[src/rtl/fifo_burst_reader_if.sv]
// FIFO read port plus outbound valid/ready stream for the burst reader.
// The master modport is the reader, the slave modport is the FIFO/consumer.
interface fifo_burst_reader_if #(
   parameter int WIDTH = 16
);
   logic             fifo_read_en;
   logic [WIDTH-1:0] fifo_read_data;
   logic             fifo_empty;
   logic             m_valid;
   logic             m_ready;
   logic [WIDTH-1:0] m_data;

   modport master (
      output fifo_read_en,
      output m_valid,
      output m_data,
      input  fifo_read_data,
      input  fifo_empty,
      input  m_ready
   );

   modport slave (
      input  fifo_read_en,
      input  m_valid,
      input  m_data,
      output fifo_read_data,
      output fifo_empty,
      output m_ready
   );
endinterface

[src/rtl/fifo_burst_reader.sv]
// Pops a burst of len words from a 1-cycle-latency FIFO and forwards
// them in order through a 2-entry buffer onto a valid/ready stream.
module fifo_burst_reader #(
   parameter int WIDTH = 16,
   parameter int LEN_W = 8
) (
   input  logic             clk,
   input  logic             rstN,
   input  logic             start,
   input  logic [LEN_W-1:0] len,
   output logic             busy,
   output logic             done,
   fifo_burst_reader_if.master bus
);

   typedef enum logic [1:0] {
      IDLE,
      XFER,
      DRAIN,
      DONE
   } state_t;

   state_t           state_q;
   state_t           state_d;
   logic [LEN_W-1:0] issue_left;
   logic [LEN_W-1:0] send_left;
   logic             rd_pending;
   logic [1:0]       buf_count;
   logic [WIDTH-1:0] head_q;
   logic [WIDTH-1:0] tail_q;
   logic             pop;
   logic             push;
   logic             rd_en;
   logic             last_send;
   logic [2:0]       occ;

   assign pop  = bus.m_valid && bus.m_ready;
   assign push = rd_pending;
   assign occ  = {1'b0, buf_count} + {2'b00, rd_pending};

   // A word leaving downstream this cycle frees a slot for a new pop.
   assign rd_en = rstN
               && (state_q == XFER)
               && (issue_left != '0)
               && !bus.fifo_empty
               && (occ < (3'd2 + {2'b00, pop}));

   assign last_send = pop && (send_left == LEN_W'(1));

   assign bus.fifo_read_en = rd_en;
   assign bus.m_valid      = (buf_count != 2'd0);
   assign bus.m_data       = head_q;
   assign busy = (state_q == XFER) || (state_q == DRAIN);
   assign done = (state_q == DONE);

   always_comb begin
      state_d = state_q;
      unique case (state_q)
         IDLE: begin
            if (start) begin
               state_d = (len != '0) ? XFER : DONE;
            end
         end
         XFER: begin
            if (last_send) begin
               state_d = DONE;
            end else if (issue_left == '0) begin
               state_d = DRAIN;
            end
         end
         DRAIN: begin
            if (last_send) begin
               state_d = DONE;
            end
         end
         DONE: state_d = IDLE;
         default: state_d = IDLE;
      endcase
   end

   always_ff @(posedge clk) begin
      if (!rstN) begin
         state_q    <= IDLE;
         issue_left <= '0;
         send_left  <= '0;
         rd_pending <= 1'b0;
      end else begin
         state_q    <= state_d;
         rd_pending <= rd_en;
         if ((state_q == IDLE) && start) begin
            issue_left <= len;
            send_left  <= len;
         end else begin
            if (rd_en) begin
               issue_left <= issue_left - LEN_W'(1);
            end
            if (pop && (send_left != '0)) begin
               send_left <= send_left - LEN_W'(1);
            end
         end
      end
   end

   // Head is the stream word; tail only holds the second queued word.
   always_ff @(posedge clk) begin
      if (!rstN) begin
         buf_count <= 2'd0;
         head_q    <= '0;
         tail_q    <= '0;
      end else begin
         case ({push, pop})
            2'b10: begin
               if (buf_count == 2'd0) begin
                  head_q    <= bus.fifo_read_data;
                  buf_count <= 2'd1;
               end else if (buf_count == 2'd1) begin
                  tail_q    <= bus.fifo_read_data;
                  buf_count <= 2'd2;
               end
            end
            2'b01: begin
               if (buf_count == 2'd2) begin
                  head_q <= tail_q;
               end
               buf_count <= buf_count - 2'd1;
            end
            2'b11: begin
               if (buf_count == 2'd2) begin
                  head_q <= tail_q;
                  tail_q <= bus.fifo_read_data;
               end else begin
                  head_q <= bus.fifo_read_data;
               end
            end
            default: begin
            end
         endcase
      end
   end

endmodule

[src/flat_wrapper.sv]
// flat-port wrapper written by rule: the top's interface ports become plain ports
module fifo_burst_reader_flat 
#(
   parameter int WIDTH = 16,
   parameter int LEN_W = 8
)
  (clk, rstN, start, len, busy, done, bus_fifo_read_en, bus_m_valid, bus_m_data, bus_fifo_read_data, bus_fifo_empty, bus_m_ready);
  fifo_burst_reader_if #(.WIDTH(WIDTH)) bus_i ();
  input  logic clk;
  input  logic rstN;
  input  logic start;
  input  logic [LEN_W-1:0] len;
  output logic busy;
  output logic done;
  output wire logic [$bits(bus_i.fifo_read_en)-1:0] bus_fifo_read_en;
  output wire logic [$bits(bus_i.m_valid)-1:0] bus_m_valid;
  output wire logic [$bits(bus_i.m_data)-1:0] bus_m_data;
  input wire logic [$bits(bus_i.fifo_read_data)-1:0] bus_fifo_read_data;
  input wire logic [$bits(bus_i.fifo_empty)-1:0] bus_fifo_empty;
  input wire logic [$bits(bus_i.m_ready)-1:0] bus_m_ready;
  assign bus_fifo_read_en = bus_i.fifo_read_en;
  assign bus_m_valid = bus_i.m_valid;
  assign bus_m_data = bus_i.m_data;
  assign bus_i.fifo_read_data = bus_fifo_read_data;
  assign bus_i.fifo_empty = bus_fifo_empty;
  assign bus_i.m_ready = bus_m_ready;
  fifo_burst_reader #(.WIDTH(WIDTH), .LEN_W(LEN_W)) u_core (.clk(clk), .rstN(rstN), .start(start), .len(len), .busy(busy), .done(done), .bus(bus_i));
endmodule
[config.mk]
export PLATFORM = asap7
export DESIGN_NAME = fifo_burst_reader_flat
export DESIGN_NICKNAME = d
export VERILOG_FILES = /design/src/rtl/fifo_burst_reader_if.sv /design/src/rtl/fifo_burst_reader.sv /design/src/flat_wrapper.sv
export SDC_FILE = /design/constraint.sdc
export NUM_CORES = 1
export LEC_CHECK = 0
export ABC_AREA = 0
export BUFFER_PORTS_ARGS = -buffer_cell BUFx2_ASAP7_75t_R
export CORE_MARGIN = 1
export CORE_UTILIZATION = 32
export CORNER = BC
export DETAILED_ROUTE_END_ITERATION = 8
export PLACE_DENSITY = 0.61
export RECOVER_POWER = 50
export SETUP_SLACK_MARGIN = 2.0
export SYNTH_ARGS = -nofsm -noshare
export SYNTH_HDL_FRONTEND = slang
export SYNTH_SLANG_ARGS = --single-unit
[constraint.sdc]
# times in ps, capacitances in fF
create_clock -name clk -period 220 [get_ports clk]
set_input_delay 11 -clock clk [delete_from_list [all_inputs] [get_ports clk]]
set_output_delay 11 -clock clk [all_outputs]
set_load 2 [all_outputs]
# Word level (Yosys, flattened, before mapping)
# Index checks and enable logic that the tools add are counted.
[word_totals]
wordCells = 78
output_inout_bits = 20
inputBits = 29
ff_bits = 53
[op_classes]
reduce_logical = 26
add_sub_neg = 5
muxes = 21
eq_ne = 18
magnitude_cmp = 1
[op_table]
columns = ["operator", "n"]
rows = [
  ["$mux W16", 6],
  ["$pmux W16 S3", 1],
  ["$mux W8", 4],
  ["$pmux W16 S2", 1],
  ["$reduce_bool A8 Y1", 3],
  ["$sub A8 B1 Y8 const B", 2],
  ["$mux W2", 7],
  ["$eq A2 B2 Y1 const B", 5],
  ["$ne A2 B1 Y1 const B", 5],
  ["$reduce_bool A2 Y1", 5],
  ["$eq A8 B1 Y1 const B", 1],
  ["$logic_and A1 B1 Y1", 8],
  ["$logic_not A8 Y1", 1],
  ["$pmux W2 S4", 1],
  ["$eq A2 B1 Y1 const B", 3],
  ["$reduce_and A3 Y1", 2],
  ["$logic_not A2 Y1", 2],
  ["$ne A2 B2 Y1 const B", 2],
  ["$pmux W2 S2", 1],
  ["$reduce_and A4 Y1", 1],
  ["$add A2 B1 Y3", 1],
  ["$add A2 B1 Y3 const A", 1],
  ["$lt A3 B3 Y1", 1],
  ["$ne A3 B1 Y1 const B", 1],
  ["other kinds (6)", 6],
]

# Longest topological paths before layout
[depth]
word_depth = 7
mapped_depth = 8
depth_no_buf = 6

# Worst setup path after synthesis
# Ideal clock, no wire load.
[synth_path]
path_type = "register to register"
startpoint = "register u_core.buf_count[0]"
endpoint = "register u_core.tail_q[10]"
n_path_buf = 2
setup_slack_ps = 17.3
setup_ps = 15.2
t_required_ps = 204.8
stages_incl_launch_ff = 8
synth_period_minus_slack_ps = 202.7
t_arrival_ps = 187.5
path_cell_list = "DFFHQNx1 > INVx1 > OR3x1 > BUFx2 > AO21x1 > BUFx2 > NAND2x1 > OA211x2"
[synth_via]
elab_chain_cells = 5
elab_cells_between_ends = 13
cone_classes = "eq/ne: 7; mux: 1; reduce/logical: 5"
[synth_rtl]
columns = ["element", "line", "rtl"]
rows = [
  ["start: declaration", "fifo_burst_reader.sv:28", "logic [1:0] buf_count;"],
  ["start signal: assignment", "fifo_burst_reader.sv:125", "buf_count <= buf_count - 2'd1;"],
  ["$reduce_bool A2 Y1", "fifo_burst_reader.sv:51", "assign bus.m_valid = (buf_count != 2'd0);"],
  ["$logic_and A1 B1 Y1", "fifo_burst_reader.sv:37", "assign pop = bus.m_valid && bus.m_ready;"],
  ["$eq A2 B2 Y1", "fifo_burst_reader.sv:111", "case ({push, pop})"],
  ["$ne A2 B1 Y1 (no source line), or another cell as far along", "n/a", ""],
  ["$reduce_and A4 Y1 (no source line)", "n/a", ""],
  ["end signal: assignment", "fifo_burst_reader.sv:117", "tail_q <= bus.fifo_read_data;"],
  ["end signal: assignment", "fifo_burst_reader.sv:130", "tail_q <= bus.fifo_read_data;"],
  ["end: declaration", "fifo_burst_reader.sv:30", "logic [WIDTH-1:0] tail_q;"],
]
# Several ways; a longest one is shown, not always the timed one.
# A chain may end at the register's enable or synchronous reset.

# Final worst setup path
[layout_path]
startpoint = "register u_core.issue_left[5]"
endpoint = "output port bus_fifo_read_en"
[layout_via]
elab_chain_cells = 4
[layout_rtl]
columns = ["element", "line", "rtl"]
rows = [
  ["start: declaration", "fifo_burst_reader.sv:25", "logic [LEN_W-1:0] issue_left;"],
  ["start signal: assignment", "fifo_burst_reader.sv:91", "issue_left <= len;"],
  ["start signal: assignment", "fifo_burst_reader.sv:95", "issue_left <= issue_left - LEN_W'(1);"],
  ["$reduce_bool A8 Y1", "fifo_burst_reader.sv:44", "&& (issue_left != '0)"],
  ["$logic_and A1 B1 Y1", "fifo_burst_reader.sv:44", ""],
  ["$logic_and A1 B1 Y1", "fifo_burst_reader.sv:45", "&& !bus.fifo_empty"],
  ["$logic_and A1 B1 Y1", "fifo_burst_reader.sv:46", "&& (occ < (3'd2 + {2'b00, pop}));"],
  ["end: declaration", "flat_wrapper.sv:15", "output wire logic [$bits(bus_i.fifo_read_en)-1:0] bus_fifo_read_en;"],
]
# Every way passes these cells.

==> flow_metrics.tcl <==
set metrics [dict create \
    fin_crit_sh_pct 96.3 \
    slowest_stage "DFFHQNx1" \
    area_growth_syn_to_layout_pct 22.6 \
    overflow 0 \
    htreeDepth 2 \
    hold_viol 0 \
    r2r_slack_ps 15 \
    root_buffer "BUFx4" \
    drc 0 \
    end_kind "primary output" \
    gr-usage-all-layers_pct 6.00 \
    powerDensity_nw_per_um2 19000 \
    fp.dieW_um 13.4 \
    crit_type "reg2out" \
    hpwl_um 583 \
    drive_gt1_share_pct 44.4 \
    path_clk_slew_ps 24 \
    start_util_pct 32.3 \
    slew_violations 0 \
    cp.buffers_inverters 2 \
    wl_per_cell_um 1.73 \
    grt_pass1_vias 3127 \
    rsz0062_at_grt "no" \
    multi_input_area_sq_um 22.2 \
    r2r_end "u_core.tail_q[0]$_SDFFE_PN0P_" \
    drt_iter0_drc 96 \
    layout_min_cycle_time_ps 212 \
    grt_pass1_wl_mm 1.43 \
    numCtsBuffers 5 \
    crit_family "simple AND/OR/NAND/NOR gates" \
    grt_max_degree 72 \
    numPortBuffers 48 \
    yosys_warnings 1 \
    fin_setup_tns_ps 0 \
    vias 3377 \
    synth_cell_types 28 \
    hold_depth 3 \
    synth_nets 372 \
    drt-total-wl_um 888 \
    yosysSeqAreaShare_pct 37.0 \
    min_from "start" \
    crit_required_ps 209 \
    seq_area_sq_um 15.5 \
    dpl_cell_area_sq_um 46.6 \
    start_kind "flop" \
    peakVddDrop_v 0.00516 \
    fin_nets 456 \
    min_to "u_core.issue_left[0]$_SDFFE_PN0P_" \
    cts_tree "done" \
    skew_ps 3.27 \
    fmax_ghz 4.72 \
    fin_ws_ps 8.19 \
    hp-class "in2reg" \
    max_cap_viol_count 0 \
    clock_path_buffers 2 \
    regToRegStartpoint "u_core.buf_count[0]$_SDFFE_PN0P_" \
    firstDrtPassIters 4 \
    via_per_inst 6.60 \
    clock_latency_ps 46 \
    rr_worst_depth 6 \
    ios 49 \
    stdcell_area_sq_um 51.2 \
    path_cells "AND4x1, AO211x2, OR4x2, INVx4, BUFx2" \
    die_y_um 13.4 \
    setup_violations 0 \
    gp_congestion 0.517 \
    clkSinkCount 53 \
    worst_pin_slew_ps 152 \
    outcome "finished, final reports clean" \
    path_max_fanout 12 \
    cp_slowest_stage_delay_ps 47 \
    syn_area_per_cell_sq_um 0.122 \
    ys_seq_elements 53 \
    postSynthCellCount 343 \
    ant_nets 0 \
    core_sq_um 129 \
    die_area_sq_um 180 \
    worst_ep_arrival_time_ps 201 \
    p_leak_nw 34.9 \
    max_slew_margin_pct 52.6 \
    syn-cell-area_sq_um 41.8 \
    diodes 0 \
    fillCellCount 654 \
    num_rows 42 \
    dp_slack_ps 19.8 \
]
[per-layer routing]
metal	routed length, um	up-vias	track usage (%)
M5	21	0	1.23
M2	365	1806	14.2
M3	432	168	11.9
M1	-	1379	-
M6	0	0	0
M4	69	24	1.84
M7	0	-	0
[layout by cell type, fill, tap and decap left out, types with 3 or more instances in the layout]
cell type	n
NOR2x1	5
OR4x1	9
BUFx3	10
NAND2x1	45
OA21x2	21
AND3x1	34
AND4x1	19
AO21x1	8
AO32x1	3
BUFx4	5
INVx1	41
OA211x2	40
AND5x1	4
AOI21x1	3
AO221x1	4
AND2x2	8
DFFHQNx1	52
OR3x1	10
BUFx2	92
[through the flow]
step / util (%) / total power [W] / cells / hold WS [ps]
after detailed placement: 36.1 / 0.000710 / 459 / 32.8
after global routing: 39.7 / 0.00100 / 512 / 1.17
after floorplan: - / 0.000667 / 343 / 16.2
after CTS: 39.7 / 0.000981 / 512 / 0.555
after global placement: 36.1 / 0.000709 / 459 / 32.6
final: 39.7 / 0.000975 / 512 / 2.00
[kinds of logic (layout without fill, tap and decap cells)]
logic type	Yosys count	in the layout	share of synthesized area (%)
flip-flops	53	53	37.0
AND/OR/NAND/NOR	137	137	30.1
XOR/XNOR	3	3	1.15
AO/OA/AOI/OAI	81	81	21.9
buffers and inverters	69	154	9.91
[synth_stat cells]
cell / number / area share (%)
OR3x1: 10 / 2.1
NAND2x1: 45 / 9.4
AO221x1: 4 / 1.4
AND3x1: 34 / 7.1
OR4x2: 1 / 0.28
AO211x2: 1 / 0.56
OA21x2: 21 / 5.1
DFFHQNx1: 53 / 37
BUFx3: 4 / 0.84
BUFx4f: 1 / 0.28
OR2x2: 1 / 0.21
OR4x1: 9 / 2.2
AND4x1: 19 / 4.6
AOI21x1: 3 / 0.84
AND4x2: 1 / 0.28
OA211x2: 40 / 11
AO32x1: 3 / 0.84
INVx1: 41 / 4.3
BUFx12f: 1 / 0.63
OAI21x1: 1 / 0.28
XNOR2x2: 2 / 0.77
BUFx2: 21 / 3.7
AND2x2: 8 / 1.7
AND5x1: 4 / 1.1
XOR2x2: 1 / 0.38
NOR2x1: 5 / 1.0
AO21x1: 8 / 1.7
INVx4: 1 / 0.21
[registers in the layout, indices dropped and copies added (netlist names)]
signal and flops:
u_core.buf_count 2, u_core.bus.m_data 16, u_core.issue_left 8, u_core.push 1, u_core.send_left 8, u_core.state_q 2, u_core.tail_q 16
[final cells by class]
cell class	count	area share, %
clock inverter	2	0.825
multi-input combinational	221	43.3
timing repair buffer	104	15.4
clock buffer	6	1.85
tap	84	4.78
sequential	53	30.2
inverter	42	3.67
[worst register-to-register path, stage by stage, from the launching register on]
cell      delay (ps)
DFFHQNx2          50
INVx1             11
OR3x1             28
AO21x1            19
BUFx2             45
NAND2x1           24
OA211x2           22
[how the worst max path moves through the flow]
stage	start	to	depth (start not counted)
global placement	u_core.buf_count[0]$_SDFFE_PN0P_	u_core.issue_left[2]$_SDFFE_PN0P_	6
detailed placement	u_core.buf_count[0]$_SDFFE_PN0P_	u_core.issue_left[2]$_SDFFE_PN0P_	6
global route	u_core.issue_left[5]$_SDFFE_PN0P_	bus_fifo_read_en	5
CTS	u_core.issue_left[5]$_SDFFE_PN0P_	bus_fifo_read_en	5
floorplan	u_core.buf_count[0]$_SDFFE_PN0P_	u_core.tail_q[10]$_SDFFE_PN0P_	7
finish	u_core.issue_left[5]$_SDFFE_PN0P_	bus_fifo_read_en	5
[where the power goes]
group          switching, W  total, W  internal [W]
Sequential        0.0000232  0.000429      0.000406
Combinational      0.000140  0.000287      0.000147
Clock              0.000135  0.000259      0.000124
[what timing repair did]
item / CTS / global route
hold endpoints to repair: 37 / 0
hold buffers: 41 / 0
setup buffers: 4 / 0
resized for setup: 1 / 0
endpoints found under the setup margin: 1 / 0
(Power assumes the default switching activity.)
